**config.mk**
```make
export PLATFORM = ihp-sg13g2
export DESIGN_NAME = nibble_serial_addsub_ctrl
export DESIGN_NICKNAME = d
export VERILOG_FILES = /design/src/rtl/nibble_serial_addsub_ctrl.sv
export SDC_FILE = /design/constraint.sdc
export NUM_CORES = 1
export LEC_CHECK = 0
export ABC_AREA = 0
export CAP_MARGIN = 0
export CORE_MARGIN = 20
export CORE_UTILIZATION = 45
export DETAILED_ROUTE_END_ITERATION = 8
export DONT_BUFFER_PORTS = 1
export PLACE_DENSITY = 0.63
export SETUP_SLACK_MARGIN = 0.5
export SYNTH_ARGS = -nofsm -noshare
export SYNTH_HDL_FRONTEND = slang
export SYNTH_SLANG_ARGS = --single-unit
```
**constraint.sdc**
```tcl
create_clock -name clk -period 1.84 [get_ports clk]
set_clock_uncertainty 0.1 [all_clocks]
set_input_delay 0.092 -clock clk [delete_from_list [all_inputs] [get_ports clk]]
set_output_delay 0.092 -clock clk [all_outputs]
set_load 0.02 [all_outputs]
```
**src/rtl/nibble_serial_addsub_ctrl.sv**
```systemverilog
// Multi-word add/subtract sequencer driving one shared 4-bit combinational adder,
// one nibble per clock, LSB nibble first, with carry chaining and result assembly.
module nibble_serial_addsub_ctrl #(
    parameter int NIBBLES = 4
) (
    input  logic                   clk,
    input  logic                   rst_n,
    input  logic                   start,
    input  logic                   op_sub,
    input  logic [4*NIBBLES-1:0]   a,
    input  logic [4*NIBBLES-1:0]   b,
    output logic                   busy,
    output logic                   done,
    output logic [4*NIBBLES-1:0]   result,
    output logic                   carry_out,
    output logic                   overflow,
    output logic [3:0]             add_bin1,
    output logic [3:0]             add_bin2,
    output logic                   add_cin,
    input  logic [3:0]             add_sum,
    input  logic                   add_carry
);
    localparam int WIDTH = 4 * NIBBLES;
    localparam int IDXW  = (NIBBLES > 1) ? $clog2(NIBBLES) : 1;

    typedef enum logic [1:0] {IDLE, RUN, DONE} state_t;

    state_t            state_q, state_d;
    logic [IDXW-1:0]   idx_q;
    logic [WIDTH-1:0]  a_q, bp_q, result_q;
    logic              carry_q, carry_out_q, overflow_q;
    logic              last;

    assign last = (idx_q == IDXW'(NIBBLES - 1));

    always_ff @(posedge clk or negedge rst_n) begin
        if (!rst_n) state_q <= IDLE;
        else        state_q <= state_d;
    end

    always_comb begin
        state_d = state_q;
        case (state_q)
            IDLE:    if (start) state_d = RUN;
            RUN:     if (last)  state_d = DONE;
            DONE:    state_d = IDLE;
            default: state_d = IDLE;
        endcase
    end

    // The adder XORs bin2 with cin internally, so bin2 is pre-XORed with the
    // chained carry to make it compute a + b' + cin for every nibble.
    always_comb begin
        add_bin1 = 4'h0;
        add_bin2 = 4'h0;
        add_cin  = 1'b0;
        if (state_q == RUN) begin
            add_bin1 = a_q[{idx_q, 2'b00} +: 4];
            add_bin2 = bp_q[{idx_q, 2'b00} +: 4] ^ {4{carry_q}};
            add_cin  = carry_q;
        end
    end

    always_ff @(posedge clk or negedge rst_n) begin
        if (!rst_n) begin
            idx_q       <= '0;
            a_q         <= '0;
            bp_q        <= '0;
            result_q    <= '0;
            carry_q     <= 1'b0;
            carry_out_q <= 1'b0;
            overflow_q  <= 1'b0;
        end else begin
            case (state_q)
                IDLE: if (start) begin
                    a_q     <= a;
                    bp_q    <= op_sub ? ~b : b;
                    carry_q <= op_sub;
                    idx_q   <= '0;
                end
                RUN: begin
                    result_q[{idx_q, 2'b00} +: 4] <= add_sum;
                    carry_q <= add_carry;
                    idx_q   <= idx_q + IDXW'(1);
                    if (last) begin
                        carry_out_q <= add_carry;
                        overflow_q  <= (a_q[WIDTH-1] == bp_q[WIDTH-1]) &&
                                       (add_sum[3] != a_q[WIDTH-1]);
                    end
                end
                default: ;
            endcase
        end
    end

    assign busy      = (state_q == RUN);
    assign done      = (state_q == DONE);
    assign result    = result_q;
    assign carry_out = carry_out_q;
    assign overflow  = overflow_q;
endmodule

```
==> impl_metrics.py, run 1 <==
metrics = {
    "status": {
        "status": "finished, violations left",
        "violations": "max-fanout violations",
    },
    "timing": {
        "clock.fmax_mhz": 793,
        "period_share_pct": 68.5,
        "drv_fanout": 1,
        "rsz0062_at_grt": "true",
        "setup_viol": 0,
        "slew_violations": 0,
        "whs_ns": 0.222,
        "fin_crit_ns": 1.26,
        "fin_setup_tns_ns": 0,
        "max_slew_margin_pct": 88.9,
        "hold_viol": 0,
        "worst_pin_slew_ns": 0.278,
    },
    "drt": {
        "first_pass_iters": 4,
        "drtIter0Drc": 68,
        "vias": 1562,
        "antenna_left": 0,
        "wl_per_cell_um": 36.2,
        "wirelength_mm": 8.59,
        "viasPerCell": 6.59,
        "post-route-drc-count": 0,
    },
    "global_route": {
        "metal2_usage_pct": 14.7,
        "grt_use_metal3_pct": 9.05,
        "top_usage_layer": "Metal2",
        "grt_pass1_vias": 1671,
        "grt_pass1_wl_mm": 12.5,
        "antenna_found_initial": 0,
        "grt_max_degree": 56,
        "grt_use_metal4_pct": 0,
        "grt_use_total_pct": 5.76,
        "gr-total-overflow": 0,
    },
    "synth": {
        "synth_warnings": 1,
        "synthCells": 181,
        "synth_cell_types": 24,
        "ys_seq_area_share_pct": 56.8,
        "netlist_area_um2": 4740,
        "synth_fp_nets": 222,
        "syn_area_per_cell_um2": 26.2,
        "ys_ff_latch": 55,
    },
    "finish": {
        "final.fill_count": 493,
        "area.growth.synth_to_final_pct": 17.8,
        "diodes": 0,
        "drive_gt1_share_pct": 10.5,
        "finalNetCount": 279,
        "mostFrequentLayoutCells": "54 x dfrbpq_1, 51 x mux2_1, 40 x dlygate4sd3_1, 16 x xor2_1, 10 x buf_4",
        "final_common_cell": "dfrbpq_1",
    },
    "die": {
        "boundaryPins": 70,
        "coreArea_um2": 10000,
        "start_util_pct": 47.2,
        "die-area_um2": 20300,
        "fp.dieW_um": 143,
        "taps": 0,
        "die_h_um": 143,
        "rows": 26,
    },
    "place": {
        "routabilityCongestion": 0.541,
        "dp_hpwl_mm": 6.20,
        "portBuffers": 0,
    },
    "setup_path": {
        "crit_path_max_fanout": 8,
        "crit_chain": "nand2b_2, buf_1, nor2_1",
        "arrival_ns": 1.07,
        "critical_path_class": "flop to primary output",
        "regToRegStartpoint": "state_q[1]$_DFFE_PN0P_",
        "r2r_slack_ns": 0.62,
        "crit_required_ns": 1.65,
        "timing.rr.end": "result[8]$_DFFE_PN0P_",
        "r2r.worst_path.cells": 5,
        "start_kind": "flop",
        "max_stage_delay_ns": 0.23,
        "crit_slowest_cell": "dfrbpq_1",
        "cp-end-kind": "primary output",
    },
    "cts": {
        "cts_tree": "done",
        "clk_latency_ns": 0.24,
        "clk_pin_slew_worst_paths_ns": 0.05,
        "clockRootBuffer": "buf_4",
        "cts_inserted_buffers": 9,
        "clk_path_buf_depth": 2,
        "htreeDepth": 3,
        "clkSinkCount": 55,
    },
    "job": {
        "max_cap_violations": 0,
    },
    "hold_path": {
        "hp-class": "flop to flop",
        "min_from": "a_q[11]$_DFFE_PN0P_",
        "min_to": "a_q[11]$_DFFE_PN0P_",
        "min_path_cells": 1,
    },
    "power_and_ir_drop": {
        "peakVddDrop_mv": 5.33,
        "p_leak_uw": 0.327,
        "power_density_nw_per_um2": 850,
    },
}
==> synth_stat cells <==
library cell	number	area (um^2)
dfrbpq_1	55	2690
mux2_1	51	925
xor2_1	16	232
mux4_1	8	305
and2_1	6	54.4
o21ai_1	6	54.4
buf_8	5	118
nor2_1	5	36.3
xnor2_1	4	58.1
buf_2	3	27.2
inv_1	3	16.3
a22oi_1	2	21.7
buf_1	2	14.5
buf_4	2	29.0
nand2b_1	2	18.1
nor2b_1	2	18.1
nor3_2	2	32.7
a21oi_1	1	9.07
and3_1	1	12.7
inv_8	1	18.1
nand2b_2	1	14.5
nand3_1	1	9.07
nand3b_1	1	12.7
or2_1	1	9.07
==> area by class of cell <==
| class | count | area (um^2) | area share [%] |
|---|---|---|---|
| flip-flops and latches | 55 | 2700 | 48.3 |
| multi-input cells | 110 | 1830 | 32.8 |
| repair buffers | 58 | 885 | 15.9 |
| clock buffers | 9 | 131 | 2.34 |
| inverters | 4 | 34.5 | 0.617 |
| clock inverters | 1 | 5.44 | 0.0975 |
==> metal layers <==
metal   part of all wire (%)  wire length (um)
Metal5                     0                 0
Metal2                    56              4790
Metal4                  0.57                49
Metal3                    44              3750
==> metrics by stage <==
stage | cell area, um^2 | setup slack, ns | utilization [%] | instances | power [uW]
finish | 5580 | 0.579 | 55.6 | 237 | 4740
global route | 5580 | 0.495 | 55.6 | 237 | 4960
CTS | 5440 | 0.523 | 54.1 | 230 | 4690
detailed placement | 4640 | 0.546 | 46.2 | 181 | 4180
global placement | 4640 | 0.558 | 46.2 | 181 | 4140
floorplan | 4740 | 0.797 | - | 181 | 3960
==> kinds of logic (layout without fill, tap and decap cells) <==
| group | after synthesis | after routing | share of synthesized area, % |
|---|---|---|---|
| xor+xnor | 20 | 20 | 6.12 |
| simple gates | 22 | 22 | 4.59 |
| compound gates | 9 | 9 | 1.80 |
| mux | 59 | 59 | 25.9 |
| flops | 55 | 55 | 56.8 |
| buf+inv | 16 | 72 | 4.71 |
==> worst max-delay path by stage <==
| stage | startpoint | to | slack [ns] | depth (start not counted) |
|---|---|---|---|---|
| after detailed placement | idx_q[0]$_DFFE_PN0P_ | add_bin1[0] | 0.55 | 4 |
| after CTS | state_q[1]$_DFFE_PN0P_ | result[8]$_DFFE_PN0P_ | 0.52 | 4 |
| after floorplan | state_q[1]$_DFFE_PN0P_ | carry_out$_DFFE_PN0P_ | 0.80 | 6 |
| after global routing | state_q[1]$_DFFE_PN0P_ | add_bin2[2] | 0.50 | 3 |
| after global placement | idx_q[0]$_DFFE_PN0P_ | add_bin1[3] | 0.56 | 4 |
| final | state_q[1]$_DFFE_PN0P_ | add_bin2[3] | 0.58 | 3 |
==> state kept, by name, indices dropped and copies added (netlist names) <==
| signal | cells |
|---|---|
| a_q | 16 |
| state_q | 2 |
| idx_q | 2 |
| result | 16 |
| bp_q | 16 |
| overflow | 1 |
| carry_out | 1 |
| carry_q | 1 |
==> report_power, final <==
group	total [uW]	internal [uW]	switching [uW]
combinational	1480	879	597
sequential	2840	2440	404
clock	428	182	246
==> critical path: cells and delay by family, from the launching register on <==
kind	cells	cell delay, ns
and+or+nand+nor	2	0.41
DFF	1	0.23
buffers and inverters	1	0.20
==> repair_timing <==
action                                  in CTS  in global routing
resized for setup                            7                  5
pin swaps                                    0                  1
setup buffers                                0                  2
hold buffers                                39                  2
endpoints found under the setup margin       6                 38
hold endpoints to repair                   108                 55
Power figures use the tool's default switching activity.
==> run 2: changes to the inputs <==
ABC_AREA = 1   (was 0)
clock period = 1.2 ns   (was 1.84 ns; I/O delays follow)
==> impl_metrics.py, run 2 <==
metrics = {
    "place": {
        "portBuffers": 0,
        "dp_hpwl_mm": 6.57,
        "placed_cell_area_um2": 4890,
        "routabilityCongestion": 0.508,
    },
    "setup_path": {
        "critical_path_class": "flop to primary output",
        "path_depth": 6,
        "timing.rr.end": "result[4]$_DFFE_PN0P_",
        "crit_chain": "buf_8, nand2_2, buf_4, inv_4, a22oi_1, a21oi_2",
        "regToRegStartpoint": "idx_q[0]$_DFFE_PN0P_",
        "arrival_ns": 1.06,
        "crit_path_max_fanout": 5,
        "start_kind": "flop",
        "cp-end-kind": "primary output",
        "crit_slowest_cell": "dfrbpq_2",
        "max_stage_delay_ns": 0.23,
        "critical_path_buf_inv_count": 3,
        "crit_required_ns": 1.04,
        "setup.worst_path.start": "idx_q[0]$_DFFE_PN0P_",
        "endpoint": "add_bin1[0]",
        "r2r.worst_path.cells": 7,
        "r2r_slack_ns": 0.06,
        "crit_family": "buffers and inverters",
    },
    "timing": {
        "clock.fmax_mhz": 818,
        "slew_violations": 0,
        "fin_crit_ns": 1.22,
        "max_slew_margin_pct": 93.8,
        "hold_viol": 72,
        "worst_pin_slew_ns": 0.156,
        "fin_setup_tns_ns": -0.0505,
        "rsz0062_at_grt": "true",
        "setup_ws_ns": -0.0218,
        "drv_fanout": 0,
        "setup_viol": 4,
        "period_share_pct": 102,
        "whs_ns": -0.180,
    },
    "cts": {
        "clk_path_buf_depth": 2,
        "ctsHoldBuffers": 37,
        "clk_pin_slew_worst_paths_ns": 0.05,
        "clkSinkCount": 55,
        "htreeDepth": 3,
        "clockRootBuffer": "buf_4",
        "cts_tree": "done",
        "clk_latency_ns": 0.24,
        "cts_inserted_buffers": 9,
    },
    "die": {
        "coreArea_um2": 10000,
        "rows": 26,
        "die_h_um": 143,
        "fp.dieW_um": 143,
        "start_util_pct": 47.1,
        "boundaryPins": 70,
        "taps": 0,
        "die-area_um2": 20300,
    },
    "drt": {
        "antenna_left": 0,
        "vias": 2031,
        "wirelength_mm": 9.97,
        "drtIter0Drc": 85,
        "post-route-drc-count": 0,
        "first_pass_iters": 4,
        "viasPerCell": 5.64,
        "wl_per_cell_um": 27.7,
    },
    "global_route": {
        "gr-total-overflow": 0,
        "antenna_found_initial": 0,
        "grt_use_total_pct": 6.85,
        "grt_max_degree": 56,
        "grt_pass1_wl_mm": 15.1,
        "grt_pass1_vias": 2252,
    },
    "synth": {
        "synth.most_common_cell": "dfrbpq_1",
        "synth_warnings": 1,
        "syn_area_per_cell_um2": 17.3,
        "netlist_area_um2": 4730,
        "synthTopCellsByCount": "55 x dfrbpq_1, 50 x nand2_1, 28 x nor2_1, 22 x inv_1, 22 x o21ai_1",
        "synth_top_cell_by_area": "dfrbpq_1",
        "synthCells": 274,
        "synth_cell_types": 21,
        "ys_ff_latch": 55,
        "synth_top_area_share_pct": 56.9,
        "synth_fp_nets": 315,
        "ys.flop_type": "dfrbpq_1",
        "synth_area_leaders": "dfrbpq_1 57%, nand2_1 7.7%, mux2_1 6.1%",
        "ys_seq_area_share_pct": 56.9,
    },
    "hold_path": {
        "hp-class": "primary input to asynchronous set/reset pin",
    },
    "finish": {
        "stdcell_area_um2": 6670,
        "drive_gt1_share_pct": 35.3,
        "mostFrequentLayoutCells": "50 x dfrbpq_1, 37 x dlygate4sd3_1, 31 x nand2_1, 26 x nor2_2, 22 x o21ai_1",
        "area.growth.synth_to_final_pct": 40.9,
        "diodes": 0,
        "finalNetCount": 396,
        "final_common_cell": "dfrbpq_1",
    },
    "power_and_ir_drop": {
        "peakVddDrop_mv": 11.6,
        "power_density_nw_per_um2": 1260,
        "p_leak_uw": 0.277,
    },
    "job": {
        "max_cap_violations": 0,
    },
    "status": {
        "violations": "negative hold slack, negative setup slack",
        "status": "finished, violations left",
    },
}
run 2: report_power, final:
| group | switching (uW) | total, uW | internal (uW) |
|---|---|---|---|
| Clock | 389 | 724 | 335 |
| Combinational | 1570 | 3410 | 1830 |
| Sequential | 538 | 4240 | 3700 |
| Total | 2500 | 8370 | 5870 |
run 2: metal layers:
| layer | track usage [%] | up-vias | wire length, um | share of wire [%] |
|---|---|---|---|---|
| Metal5 | 0 | - | 0 | 0 |
| Metal4 | 0 | 0 | 82 | 0.82 |
| Metal1 | - | 1112 | - | - |
| Metal2 | 18.0 | 901 | 5780 | 58 |
| Metal3 | 10.3 | 18 | 4110 | 41 |
run 2: how the worst min path moves through the flow:
stage | cells past startpoint | start | to | slack, ns
after detailed placement | 0 | rst_n | result[9]$_DFFE_PN0P_ | 0.08
after CTS | 0 | rst_n | result[9]$_DFFE_PN0P_ | -0.17
after floorplan | 0 | rst_n | a_q[0]$_DFFE_PN0P_ | 0.06
after global placement | 2 | a[15] | a_q[15]$_DFFE_PN0P_ | 0.06
after global routing | 0 | rst_n | result[9]$_DFFE_PN0P_ | -0.18
final | 0 | rst_n | carry_out$_DFFE_PN0P_ | -0.18
run 2: cell type report:
class,instances,area (um^2)
fillers,468,3380
flip-flops and latches,55,2700
multi-input cells,185,2080
repair buffers,81,1560
clock buffers,15,174
inverters,23,152
clock inverters,1,5.44
run 2: what timing repair did:
| action | CTS | global route |
|---|---|---|
| hold endpoints to repair | 107 | 72 |
| setup endpoints to repair | 66 | 67 |
| resized for setup | 75 | 31 |
| setup buffers | 24 | 4 |
| pin swaps | 21 | 8 |
run 2: kinds of logic (layout without fill, tap and decap cells):
logic type / count (synthesis) / after routing / synth area share, %
muxes: 16 / 16 / 6.13
and+or+nand+nor: 101 / 101 / 16.7
buffers and inverters: 34 / 120 / 5.02
DFF: 55 / 55 / 56.9
xor gates and xnor gates: 16 / 16 / 4.91
AOI/OAI and AO/OA: 52 / 52 / 10.3
run 2: through the flow:
stage          setup slack (ns)  total power (uW)  std cells  utilization (%)  hold WS [ns]
6_report                -0.0218              8370        360             66.4        -0.180
5_1_grt                 -0.0966              8820        360             66.4        -0.180
4_1_cts                 -0.0132              8060        356             64.1        -0.170
3_5_place_dp              0.167              6350        279             48.6        0.0787
3_3_place_gp              0.176              6310        279             48.6        0.0611
2_1_floorplan             0.327              5900        274                -        0.0570
run 2: worst register-to-register path: stages (launching register included):
cell and delay, ns:
dfrbpq_2 0.23, buf_8 0.09, nand2_2 0.13, buf_4 0.12, buf_1 0.08, nor2_2 0.14, nor2_1 0.06, a21oi_1 0.07
